File: config.mk
export PLATFORM = ihp-sg13g2
export DESIGN_NAME = argmax_engine
export DESIGN_NICKNAME = d
export VERILOG_FILES = /design/src/rtl/argmax_engine.sv
export SDC_FILE = /design/constraint.sdc
export NUM_CORES = 1
export LEC_CHECK = 0
export ABC_CLOCK_PERIOD_IN_PS = 4300
export BUFFER_PORTS_ARGS = -buffer_cell sg13g2_buf_4
export CORE_MARGIN = 20
export CORE_UTILIZATION = 30
export CTS_BUF_LIST = sg13g2_buf_2
export CTS_CLUSTER_SIZE = 5
export DETAILED_ROUTE_END_ITERATION = 10
export HOLD_SLACK_MARGIN = 0.08
export MAX_ROUTING_LAYER = Metal4
export PLACE_DENSITY = 0.57
export SYNTH_ARGS = -nofsm -noshare
export SYNTH_HDL_FRONTEND = slang
export SYNTH_SLANG_ARGS = --single-unit
File: constraint.sdc
create_clock -name clk -period 4.3 [get_ports clk]
set_input_delay 0.645 -clock clk [delete_from_list [all_inputs] [get_ports clk]]
set_output_delay 0.645 -clock clk [all_outputs]
set_load 0.05 [all_outputs]
File: src/rtl/argmax_engine.sv
`default_nettype none
// ============================================================================
// Module   : argmax_engine
// Brief    : Streams FEATURE_ROWS rows and writes each row's argmax class index.
// Revision : 1.0
// ============================================================================

module argmax_engine #(
    parameter int FEATURE_ROWS   = 6,
    parameter int WEIGHT_COLS    = 3,
    parameter int DATA_WIDTH     = 16,
    parameter int SIGNED_DATA    = 1,
    parameter int ROW_ADDR_WIDTH = (FEATURE_ROWS > 1) ? $clog2(FEATURE_ROWS) : 1,
    parameter int IDX_WIDTH      = (WEIGHT_COLS > 1) ? $clog2(WEIGHT_COLS) : 1
) (
    input  logic                              clk,
    input  logic                              reset,
    input  logic                              start,
    output logic                              read_enable,
    output logic [ROW_ADDR_WIDTH-1:0]         read_addr,
    input  logic [WEIGHT_COLS*DATA_WIDTH-1:0] read_data,
    output logic                              write_enable,
    output logic [ROW_ADDR_WIDTH-1:0]         write_addr,
    output logic [IDX_WIDTH-1:0]              write_data,
    output logic [DATA_WIDTH-1:0]             max_value,
    output logic                              busy,
    output logic                              done
);

    localparam logic [ROW_ADDR_WIDTH-1:0] c_LAST_ROW = ROW_ADDR_WIDTH'(FEATURE_ROWS - 1);

    typedef enum logic [1:0] {
        S_IDLE  = 2'd0,
        S_READ  = 2'd1,
        S_DRAIN = 2'd2,
        S_DONE  = 2'd3
    } state_t;

    state_t                    r_state;
    state_t                    w_next_state;
    logic [ROW_ADDR_WIDTH-1:0] r_row;
    logic                      r_drain;
    logic                      r_rd_valid;
    logic [ROW_ADDR_WIDTH-1:0] r_rd_addr;
    logic                      r_wr_en;
    logic [ROW_ADDR_WIDTH-1:0] r_wr_addr;
    logic [IDX_WIDTH-1:0]      r_wr_idx;
    logic [DATA_WIDTH-1:0]     r_wr_max;
    logic [IDX_WIDTH-1:0]      w_idx;
    logic [DATA_WIDTH-1:0]     w_max;

    function automatic logic f_gt(input logic [DATA_WIDTH-1:0] a, input logic [DATA_WIDTH-1:0] b);
        if (SIGNED_DATA != 0) begin
            return $signed(a) > $signed(b);
        end
        return a > b;
    endfunction

    always_ff @(posedge clk) begin
        if (reset) begin
            r_state <= S_IDLE;
        end else begin
            r_state <= w_next_state;
        end
    end

    always_comb begin
        w_next_state = r_state;
        case (r_state)
            S_IDLE:  if (start) w_next_state = S_READ;
            S_READ:  if (r_row == c_LAST_ROW) w_next_state = S_DRAIN;
            S_DRAIN: if (r_drain) w_next_state = S_DONE;
            S_DONE:  w_next_state = S_IDLE;
            default: w_next_state = S_IDLE;
        endcase
    end

    // Row counter parks on the last row so read_addr never wraps past it.
    always_ff @(posedge clk) begin
        if (reset) begin
            r_row   <= '0;
            r_drain <= 1'b0;
        end else begin
            case (r_state)
                S_IDLE: begin
                    r_row   <= '0;
                    r_drain <= 1'b0;
                end
                S_READ: begin
                    if (r_row != c_LAST_ROW) begin
                        r_row <= r_row + ROW_ADDR_WIDTH'(1);
                    end
                end
                S_DRAIN: r_drain <= ~r_drain;
                default: r_drain <= 1'b0;
            endcase
        end
    end

    // Ties keep the earliest column because only a strictly larger element wins.
    always_comb begin
        w_max = read_data[DATA_WIDTH-1:0];
        w_idx = '0;
        for (int c = 1; c < WEIGHT_COLS; c++) begin
            if (f_gt(read_data[c*DATA_WIDTH +: DATA_WIDTH], w_max)) begin
                w_max = read_data[c*DATA_WIDTH +: DATA_WIDTH];
                w_idx = IDX_WIDTH'(c);
            end
        end
    end

    always_ff @(posedge clk) begin
        if (reset) begin
            r_rd_valid <= 1'b0;
            r_rd_addr  <= '0;
            r_wr_en    <= 1'b0;
            r_wr_addr  <= '0;
            r_wr_idx   <= '0;
            r_wr_max   <= '0;
        end else begin
            r_rd_valid <= read_enable;
            r_rd_addr  <= read_addr;
            r_wr_en    <= r_rd_valid;
            if (r_rd_valid) begin
                r_wr_addr <= r_rd_addr;
                r_wr_idx  <= w_idx;
                r_wr_max  <= w_max;
            end
        end
    end

    assign read_enable  = (r_state == S_READ);
    assign read_addr    = r_row;
    assign write_enable = r_wr_en;
    assign write_addr   = r_wr_addr;
    assign write_data   = r_wr_idx;
    assign max_value    = r_wr_max;
    assign busy         = (r_state == S_READ) || (r_state == S_DRAIN);
    assign done         = (r_state == S_DONE);

endmodule

`default_nettype wire

==> metrics.csv, run 1 <==
metric,value,unit
die_h,184.6,um
grt_pass1_vias,3898,
p_per_area,104.6,nW/um^2
routed_via_density,6.169,
cts_tree,built,
yosys.area_share.xor_xnor,2.547,%
cts_sinks,32,
r2r_cells,6,
timing.reg2reg.setup_slack,3.25,ns
setup_violations,0,
dr.pass1.iters,4,
rsz0062_at_grt,false,
synth_compound_area_share,19.41,%
wl_metal3,6.996,mm
grt-ovfl-total,0,
syn_to_final_growth,18.47,%
max_slew.worst_pin.slew,0.4456,ns
period_share,76.74,%
syn-cell-area,6269,sq um
track_usage,8.748,%
worstPathRequired,4.41,ns
num-nets-final,670,
timing.fmax,0.3030,GHz
hold_buffers,0,
fin_util,36.87,%
synth_comb_area_leader,simple AND/OR/NAND/NOR gates,
slew-limit-headroom,82.23,%
numCtsBuffers,9,
holdPathEnd,write_addr[1]$_SDFFE_PP0P_,
period_minus_slack,3.300,ns
holdCritPathClass,flop to flop,
drive_gt1_share,15.72,%
diodes,0,
start_util,31.13,%
drc,0,
wire_per_inst,25.97,um
vias,3806,
drtIter0Drc,223,
route.metal4.wl,522,um
hold_ws,0.2829,ns
synth-simple-area-share,39.66,%
crit_arrival,3.41,ns
place.gp.congestion,0.6324,
antenna_found_initial,0,
path_max_fanout,8,
gr-usage-metal4,0.1598,%
hold_start,r_rd_addr[1]$_SDFF_PP0_,
cts.clk_slew.worst_paths,0.05,ns
wl_metal2,8.508,mm
finalSetupTns,0,ns
drt_wl_total,16.03,mm
grt_pass1_wl,25.01,mm
endpoint_kind,flop,
cts_max_level,3,
use_metal2,15.78,%
netlist_instances,498,
clock-root-buffer,buf_2,
ant_nets,0,
seqCellArea,1568,sq um
drv_fanout,0,
multi_input_area,3992,sq um
ys_seq_area_share,25.01,%
coreArea,20140,sq um
postCtsSetupRepairBufs,0,
grt_max_degree,9,
synth.distinct_cells,36,
fin_ws,1.000,ns
hold_viol,0,
muxShareOfSynthArea,2.055,%
busiest_layer,Metal2,
grtUsagemetal3,9.944,%
cts_resized,0,
pin_count,79,
ir_drop,0.001154,V
r2r_start,r_rd_valid$_SDFF_PP0_,
finalMaxSlewViolations,0,
status,"finished, final reports clean",
r2r_end,max_value[5]$_SDFFE_PP0P_,
hold_depth,2,
die_x,184.6,um
place_ws,0.7982,ns
dieArea,34060,sq um
finClkSkew,0.006819,ns
num_rows,37,
cts_buffer_depth,2,
worstSetupPathType,input pin to flop,
clk_latency,0.23,ns
yosys_warnings,1,
nFillCells,1410,
ys_ff_latch,32,
cap_violations,0,
startpoint_type,input pin,
syn_avg_cell_area,12.59,sq um
io_buffers,78,
tap-cell-count,0,
hpwlAfterDp,13.73,mm
leakage,810.5,nW
==> through the flow <==
stage | power [mW] | instance area, sq um | instances
after CTS | 0.7814 | 7426 | 617
after global routing | 0.8166 | 7426 | 617
after global placement | 0.6717 | 7345 | 608
after floorplan | 0.6180 | 6494 | 529
final | 0.7771 | 7426 | 617
after detailed placement | 0.6754 | 7345 | 608
==> Yosys cell counts (all sizes together) <==
library cell / number / area share, %
nand3: 54 / 7.8
nand4: 21 / 3.6
nand3b: 2 / 0.41
nand2b: 25 / 3.6
and3: 3 / 0.61
nand2: 49 / 5.7
inv: 28 / 2.4
nor2: 28 / 3.3
a21o: 24 / 4.9
mux2: 7 / 2.1
and2: 20 / 2.9
a221oi: 11 / 2.5
buf: 36 / 8.8
tiehi: 1 / 0.12
xor2: 10 / 2.3
or2: 7 / 1.0
o21ai: 33 / 4.8
nor3: 15 / 2.2
dfrbpq: 32 / 25
nor4: 12 / 2.8
and4: 3 / 0.69
or3: 4 / 0.81
a22oi: 14 / 2.4
or4: 4 / 0.93
nor2b: 22 / 3.3
a21oi: 32 / 4.8
xnor2: 1 / 0.23
==> registers in the layout, indices dropped and copies added, names as in the netlist <==
name / flops
max_value: 16
r_drain: 1
r_rd_addr: 3
r_rd_valid: 1
r_state: 2
read_addr: 3
write_addr: 3
write_data: 2
write_enable: 1
==> area by class of cell <==
class                   count  area share, %
flip-flops and latches     32          21.11
inverters                  28          2.052
multi-input cells         401          53.75
repair buffers            115          18.86
clock buffers               9          1.099
tie cells                  32          3.127
==> critical path: stages <==
cell,delay [ns]
buf_4,0.08
nor2b_2,0.11
o21ai_1,0.07
a221oi_1,0.27
a21oi_2,0.15
nor4_2,0.40
buf_1,0.27
mux2_1,0.23
nor2_1,0.08
nor4_1,0.07
and4_1,0.12
a221oi_1,0.33
buf_1,0.22
buf_1,0.16
nand4_1,0.15
nand3_1,0.07
==> layer usage <==
metal | vias to the layer above | share of wire (%)
Metal1 | 1993 | -
Metal2 | 1701 | 53
Metal3 | 112 | 44
Metal4 | 0 | 3.3
Metal5 | - | 0
==> kinds of logic (layout without fill, tap and decap cells) <==
kind of cell / after synthesis / count (layout)
AND/OR/NAND/NOR: 269 / 269
multiplexers: 7 / 7
other: 1 / 32
XOR/XNOR: 11 / 11
buffers and inverters: 64 / 152
flip-flops: 32 / 32
AO/OA/AOI/OAI: 114 / 114
==> report_power, final <==
group          total [mW]  switching (mW)  internal (mW)
clock network       0.107          0.0650         0.0410
registers           0.423         0.00553          0.418
logic               0.247           0.147          0.100
total               0.777           0.217          0.559
==> how the worst max path moves through the flow <==
stage / startpoint / to / cells after the start
6_report: read_data[3] / max_value[10]$_SDFFE_PP0P_ / 16
3_5_place_dp: read_data[3] / max_value[10]$_SDFFE_PP0P_ / 16
5_1_grt: read_data[3] / write_data[0]$_SDFFE_PP0P_ / 16
4_1_cts: read_data[3] / max_value[10]$_SDFFE_PP0P_ / 16
3_3_place_gp: read_data[5] / max_value[4]$_SDFFE_PP0P_ / 16
2_1_floorplan: read_data[20] / max_value[13]$_SDFFE_PP0P_ / 17
==> cell usage in the layout (no fill, tap or decap), drive strengths merged, types with 14 or more instances in the layout <==
| master | n |
|---|---|
| a21o | 24 |
| and2 | 20 |
| nand2 | 49 |
| nand3 | 54 |
| nor3 | 15 |
| nand4 | 21 |
| a21oi | 32 |
| dfrbpq | 32 |
| o21ai | 33 |
| inv | 28 |
| nor2 | 28 |
| buf | 124 |
| tiehi | 32 |
| a22oi | 14 |
| nor2b | 22 |
| nand2b | 25 |
No activity file was read; power rests on OpenSTA's default activity.
==> run 2: changes to the inputs <==
- ABC_AREA: unset -> 1
- ABC_CLOCK_PERIOD_IN_PS: 4300 -> 3000
- PLACE_DENSITY: 0.57 -> 0.61
- clock period: 4.3 -> 3 ns (I/O delays scaled with it)
==> run 2 against run 1 <==
Compared with the run above:
- final cell count fell by 18%
- power is 43% higher
- global-route usage down 0.89 points
- worst setup slack got worse by 0.70 ns
- register-to-register slack got worse by 1.1 ns
- die area fell by 22%
- sequential cell count is the same
- count of clock-buffer cells in the layout is the same
- clock skew shrank 0.0028 ns
- via count down 31%
- first-iteration DRC count decreased by 60%
- critical path type unchanged
==> metrics.csv, run 2 <==
metric,value,unit,change
status,"finished, final reports clean",,unchanged
cts_sinks,32,,unchanged
pin_count,79,,unchanged
clock-root-buffer,buf_2,,unchanged
drive_gt1_share,22.83,%,was 15.72%
r2r_end,r_state[0]$_SDFFE_PP0P_,,was max_value[5]$_SDFFE_PP0P_
syn_avg_cell_area,11.98,sq um,was 12.59 sq um
die_h,163.3,um,was 184.6 um
setup_violations,0,,unchanged
rsz0062_at_grt,false,,unchanged
finalSetupTns,0,ns,unchanged
syn-cell-area,4563,sq um,was 6269 sq um
drt_wl_total,10.58,mm,was 16.03 mm
yosys_warnings,1,,unchanged
hold_buffers,0,,unchanged
slew-limit-headroom,91.69,%,was 82.23%
endpoint_kind,flop,,unchanged
dr.pass1.iters,4,,unchanged
grt_max_degree,9,,unchanged
ant_nets,0,,unchanged
period_minus_slack,2.697,ns,
r2r_start,read_addr[0]$_SDFFE_PP0P_,,was r_rd_valid$_SDFF_PP0_
ys.flop_type,dfrbpq_1,,unchanged
ys_top_cells_by_area,"dfrbpq_1 34%, nand2_1 12%, nand3_1 7.8%, inv_1 7.2%, a21oi_1 6.6%",,"was dfrbpq_1 25%, nand3_1 7.8%, nand2_1 5.7%, a21o_1 4.9%, o21ai_1 4.8%"
startpoint_type,input pin,,unchanged
drv_fanout,0,,unchanged
ir_drop,0.002431,V,was 0.001154 V
cts_max_level,3,,unchanged
cts_tree,built,,unchanged
r2r_cells,7,,was 6
critPathLaunch,read_data[25],,was read_data[3]
slowest_stage,nor3_2,,was nor4_2
worstPathRequired,3.10,ns,was 4.41 ns
start_util,31.69,%,was 31.13%
nFillCells,973,,"was 1,410"
placedCellCount,499,,was 608
timing.reg2reg.setup_slack,2.11,ns,was 3.25 ns
ys_ff_latch,32,,unchanged
holdCritPathClass,flop to flop,,unchanged
max_slew.worst_pin.slew,0.2085,ns,was 0.4456 ns
dieArea,26680,sq um,"was 34,060 sq um"
cap_violations,0,,unchanged
cts_buffer_depth,2,,unchanged
netlist_instances,381,,was 498
timing.fmax,0.3708,GHz,
synthTopCellsByCount,"74 x nand2_1, 60 x inv_1, 39 x nand3_1",,"was 54 x nand3_1, 49 x nand2_1, 33 x o21ai_1"
tap-cell-count,0,,unchanged
drtIter0Drc,90,,was 223
num_rows,31,,was 37
path_max_fanout,8,,unchanged
fin_ws,0.3032,ns,was 1.000 ns
finClkSkew,0.003992,ns,was 0.006819 ns
final_common_cell,buf_4,,unchanged
antenna_found_initial,0,,unchanged
routed_via_density,5.175,,was 6.169
p_per_area,184.1,nW/um^2,was 104.6 nW/um^2
max_stage_delay,0.15,ns,was 0.40 ns
ys_seq_area_share,34.36,%,was 25.01%
cts.clk_slew.worst_paths,0.05,ns,about the same
finalMaxSlewViolations,0,,unchanged
crit_arrival,2.80,ns,was 3.41 ns
wl_metal3,4.581,mm,was 6.996 mm
wl_metal2,5.839,mm,was 8.508 mm
grt-ovfl-total,0,,unchanged
synth_top_area_share,34.36,%,was 25.01%
largest_register_ffs,16,,unchanged
period_share,89.89,%,
place_ws,0.05950,ns,was 0.7982 ns
num-nets-final,561,,was 670
synth_most_common_cell,nand2_1,,was nand3_1
leakage,544.4,nW,was 810.5 nW
grt_pass1_wl,17.14,mm,was 25.01 mm
hpwlAfterDp,9.234,mm,was 13.73 mm
numCtsBuffers,9,,unchanged
track_usage,7.857,%,was 8.748%
vias,2629,,"was 3,806"
most-common-layout-cells,"79 x buf_4, 74 x nand2_1, 60 x inv_1, 39 x nand3_1, 34 x nor2_1",,"was 78 x buf_4, 54 x nand3_1, 49 x nand2_1, 37 x buf_1, 33 x o21ai_1"
worstSetupPathType,input pin to flop,,unchanged
die_x,163.3,um,was 184.6 um
endpoint,max_value[10]$_SDFFE_PP0P_,,unchanged
route.metal4.wl,156,um,was 522 um
io_buffers,78,,unchanged
synth.distinct_cells,31,,was 36
diodes,0,,unchanged
place.gp.congestion,0.6148,,was 0.6324
clk_latency,0.23,ns,about the same
drc,0,,unchanged
grt_pass1_vias,2772,,"was 3,898"
wire_per_inst,20.82,um,was 25.97 um
postCtsSetupRepairBufs,0,,unchanged
coreArea,14400,sq um,"was 20,140 sq um"
cts_resized,0,,unchanged
synth_area_leader_cell,dfrbpq_1,,unchanged
hold_viol,0,,unchanged
finalNonFillerCells,508,,was 617
syn_to_final_growth,31.81,%,was 18.47%
cpMostUsedCell,nand2_2,,was buf_1
run 2: metrics by stage:
step	power, mW	hold WS (ns)	instance area [sq um]	util (%)
after global routing	1.169	0.3068	6015	41.77
after CTS	1.119	0.2818	6015	41.77
after global placement	0.9608	0.2677	5933	41.20
final	1.108	0.2801	6015	41.77
after detailed placement	0.9641	0.2735	5933	41.20
after floorplan	0.8451	0.2605	4788	-
run 2: how the worst min path moves through the flow:
| stage | depth (start not counted) | to | slack [ns] | start |
|---|---|---|---|---|
| finish | 2 | write_addr[0]$_SDFFE_PP0P_ | 0.28 | r_rd_addr[0]$_SDFF_PP0_ |
| global route | 2 | write_addr[1]$_SDFFE_PP0P_ | 0.31 | r_rd_addr[1]$_SDFF_PP0_ |
| CTS | 2 | write_addr[2]$_SDFFE_PP0P_ | 0.28 | r_rd_addr[2]$_SDFF_PP0_ |
| detailed placement | 2 | write_addr[0]$_SDFFE_PP0P_ | 0.27 | r_rd_addr[0]$_SDFF_PP0_ |
| global placement | 2 | write_addr[1]$_SDFFE_PP0P_ | 0.27 | r_rd_addr[1]$_SDFF_PP0_ |
| floorplan | 2 | write_addr[0]$_SDFFE_PP0P_ | 0.26 | r_rd_addr[0]$_SDFF_PP0_ |
run 2: power by group:
part	switching [mW]	internal, mW
Combinational	0.195	0.136
Clock	0.0943	0.0588
Sequential	0.0120	0.612
run 2: critical path, delay by kind of cell:
kind | cells | cell delay (ns)
AND/OR/NAND/NOR | 22 | 1.41
buffers and inverters | 5 | 0.49
AO/OA/AOI/OAI | 3 | 0.35
XOR/XNOR | 1 | 0.09
run 2: area by class of cell:
class	count	area, sq um	share of cell area (%)
Clock buffer	9	81.65	1.357
Inverter	61	333.9	5.551
Multi-Input combinational cell	274	2464	40.97
Sequential cell	32	1568	26.06
Tie cell	32	232.2	3.861
Timing Repair Buffer	100	1335	22.20
run 2: layer usage:
metal | share of wire, % | vias up | track usage [%]
Metal5 | 0 | - | -
Metal4 | 1.5 | 0 | 0
Metal3 | 43 | 32 | 8.812
Metal2 | 55 | 1121 | 14.47
Metal1 | - | 1476 | -
run 2: kinds of logic after synthesis:
logic type / count (synthesis) / synth area share, %
XOR/XNOR: 8 / 2.545
AO/OA/AOI/OAI: 64 / 13.51
flip-flops: 32 / 34.36
AND/OR/NAND/NOR: 202 / 37.93
buffers and inverters: 74 / 11.49
other: 1 / 0.1591
==> run 3: changes to the inputs <==
- ABC_CLOCK_PERIOD_IN_PS: 3000 -> 2200
- BUFFER_PORTS_ARGS: -buffer_cell sg13g2_buf_4 -> unset
- DONT_BUFFER_PORTS: unset -> 1
- PLACE_DENSITY: 0.61 -> 0.54
- clock period: 3 -> 2.2 ns (I/O delays scaled with it)
==> run 3 against run 2 <==
Compared with the run above:
- the flow now finishes with violations (setup timing)
- final area shrank 6.0%
- via count shrank 1.6%
- largest power group unchanged
- global-route usage is essentially flat
- critical path type unchanged
- non-clock buffer count grew 1
- count of clock-buffer cells in the layout is the same
- critical path depth shrank 1
==> metrics.csv, run 3 (synthesis results as in run 2) <==
metric,value,unit,change
nFillCells,1010,,was 973
grt_pass1_vias,2627,,"was 2,772"
largest_register_ffs,16,,unchanged
ir_drop,0.004028,V,was 0.002431 V
die_x,163.3,um,unchanged
cts_max_level,3,,unchanged
place_ws,-0.3635,ns,was 0.05950 ns
timing.fmax,0.4159,GHz,
holdCritPathClass,input pin to flop,,was flop to flop
hpwlAfterDp,9.009,mm,was 9.234 mm
grt_pass1_wl,16.83,mm,was 17.14 mm
place.gp.congestion,0.6175,,was 0.6148
p_total,1.508,mW,was 1.108 mW
drtIter0Drc,79,,was 90
numCtsBuffers,9,,unchanged
num-nets-final,562,,was 561
drive_gt1_share,14.73,%,was 22.83%
crit_arrival,2.52,ns,was 2.80 ns
r2r_cells,7,,unchanged
tap-cell-count,0,,unchanged
coreArea,14400,sq um,unchanged
leakage,552.9,nW,was 544.4 nW
cpLargestDelayFamily,simple AND/OR/NAND/NOR gates,,unchanged
pin_count,79,,unchanged
slowest_stage,nand4_1,,was nor3_2
final_common_cell,buf_1,,was buf_4
most-common-layout-cells,"81 x buf_1, 60 x inv_1, 57 x nand2_1, 39 x nand3_1",,"was 79 x buf_4, 74 x nand2_1, 60 x inv_1, 39 x nand3_1, 34 x nor2_1"
drv_fanout,0,,unchanged
die_h,163.3,um,unchanged
cts_tree,built,,unchanged
drt_wl_total,10.86,mm,was 10.58 mm
track_usage,7.872,%,was 7.857%
vias,2587,,"was 2,629"
fin_ws,-0.2045,ns,was 0.3032 ns
max_stage_delay,0.15,ns,about the same
worst-path-buf-inv,14,,was 5
drc,0,,unchanged
finClkSkew,0.005241,ns,was 0.003992 ns
ant_nets,0,,unchanged
placedCellCount,472,,was 499
slew-limit-headroom,88.20,%,was 91.69%
rsz0062_at_grt,true,,was false
cts_sinks,32,,unchanged
cpMostUsedCell,buf_1,,was nand2_2
hold_depth,1,,was 2
diodes,0,,unchanged
path_max_fanout,8,,unchanged
grt_max_degree,26,,was 9
cts_buffer_depth,2,,unchanged
dr.pass1.iters,6,,was 4
io_buffers,0,,was 78
worstSetupPathType,input pin to flop,,unchanged
finalMaxSlewViolations,0,,unchanged
start_util,31.69,%,unchanged
finalSetupTns,-2.873,ns,was 0 ns
routed_via_density,5.083,,was 5.175
endpoint_kind,flop,,unchanged
syn_to_final_growth,23.90,%,was 31.81%
status,"complete, but fails checks",,"was finished, final reports clean"
antenna_found_initial,0,,unchanged
worstPathRequired,2.32,ns,was 3.10 ns
violations,setup timing,,
clk_latency,0.24,ns,was 0.23 ns
period_share,109.3,%,
period_minus_slack,2.405,ns,
hold_ws,0.1407,ns,was 0.2801 ns
cts.clk_slew.worst_paths,0.06,ns,was 0.05 ns
grt-ovfl-total,0,,unchanged
setup_violations,17,,was 0
p_per_area,266.7,nW/um^2,was 184.1 nW/um^2
finalNonFillerCells,509,,was 508
startpoint_type,input pin,,unchanged
hold_viol,0,,unchanged
wire_per_inst,21.33,um,was 20.82 um
max_slew.worst_pin.slew,0.2959,ns,was 0.2085 ns
num_rows,31,,unchanged
clock-root-buffer,buf_2,,unchanged
crit_cells,30,,was 31
cap_violations,0,,unchanged
dieArea,26680,sq um,unchanged
## run 3: changes by cell type in the layout (fill, tap and decap cells not counted), sizes merged
cell	delta
buf	+1
## run 3: worst paths after layout
kind                                  start                    endpoint  slack, ns
setup / recovery              read_data[29]   max_value[7]$_SDFFE_PP0P_      -0.20
hold / removal                        reset  max_value[13]$_SDFFE_PP0P_       0.14
setup reg to reg  read_addr[0]$_SDFFE_PP0P_     r_state[0]$_SDFFE_PP0P_       1.11
hold reg to reg     r_rd_addr[0]$_SDFF_PP0_  write_addr[0]$_SDFFE_PP0P_       0.28
## run 3: worst reg2reg max path, delay by kind of cell (launching register included)
kind | cells | stage delay [ns]
AO/OA/AOI/OAI | 2 | 0.11
buffers and inverters | 2 | 0.20
flip-flops | 1 | 0.35
AND/OR/NAND/NOR | 3 | 0.31
## run 3: cell type report
class                           count  area (sq um)  share of cell area (%)
Tie cell                           32         232.2                   4.108
Timing Repair Buffer              101         890.9                   15.76
Multi-Input combinational cell    274          2547                   45.06
Inverter                           61         333.9                   5.905
Clock buffer                        9         81.65                   1.444
Sequential cell                    32          1568                   27.73
## run 3: through the flow
step,util [%],cell area [sq um]
floorplan,-,4799
global placement,36.39,5240
detailed placement,36.39,5240
CTS,38.19,5499
global route,39.26,5654
finish,39.26,5654
## run 3: repair_timing
| action | CTS | global route |
|---|---|---|
| setup buffers | 24 | 9 |
| pin swaps | 3 | 29 |
| endpoints found under the setup margin | 16 | 17 |
| hold buffers | 0 | 0 |
| hold endpoints to repair | 0 | 0 |
| resized for setup | 4 | 29 |
## run 3: metal layers
layer / track usage, % / wire length [um] / vias up
Metal5: - / 0 / -
Metal4: 0.1030 / 200 / 0
Metal3: 8.403 / 4402 / 34
Metal2: 14.95 / 6254 / 1079
Metal1: - / - / 1474
## run 3: power by group
group	total, mW	internal, mW	switching, mW
sequential	0.905	0.834	0.0708
clock	0.211	0.0801	0.130
combinational	0.392	0.179	0.213
total	1.51	1.09	0.414
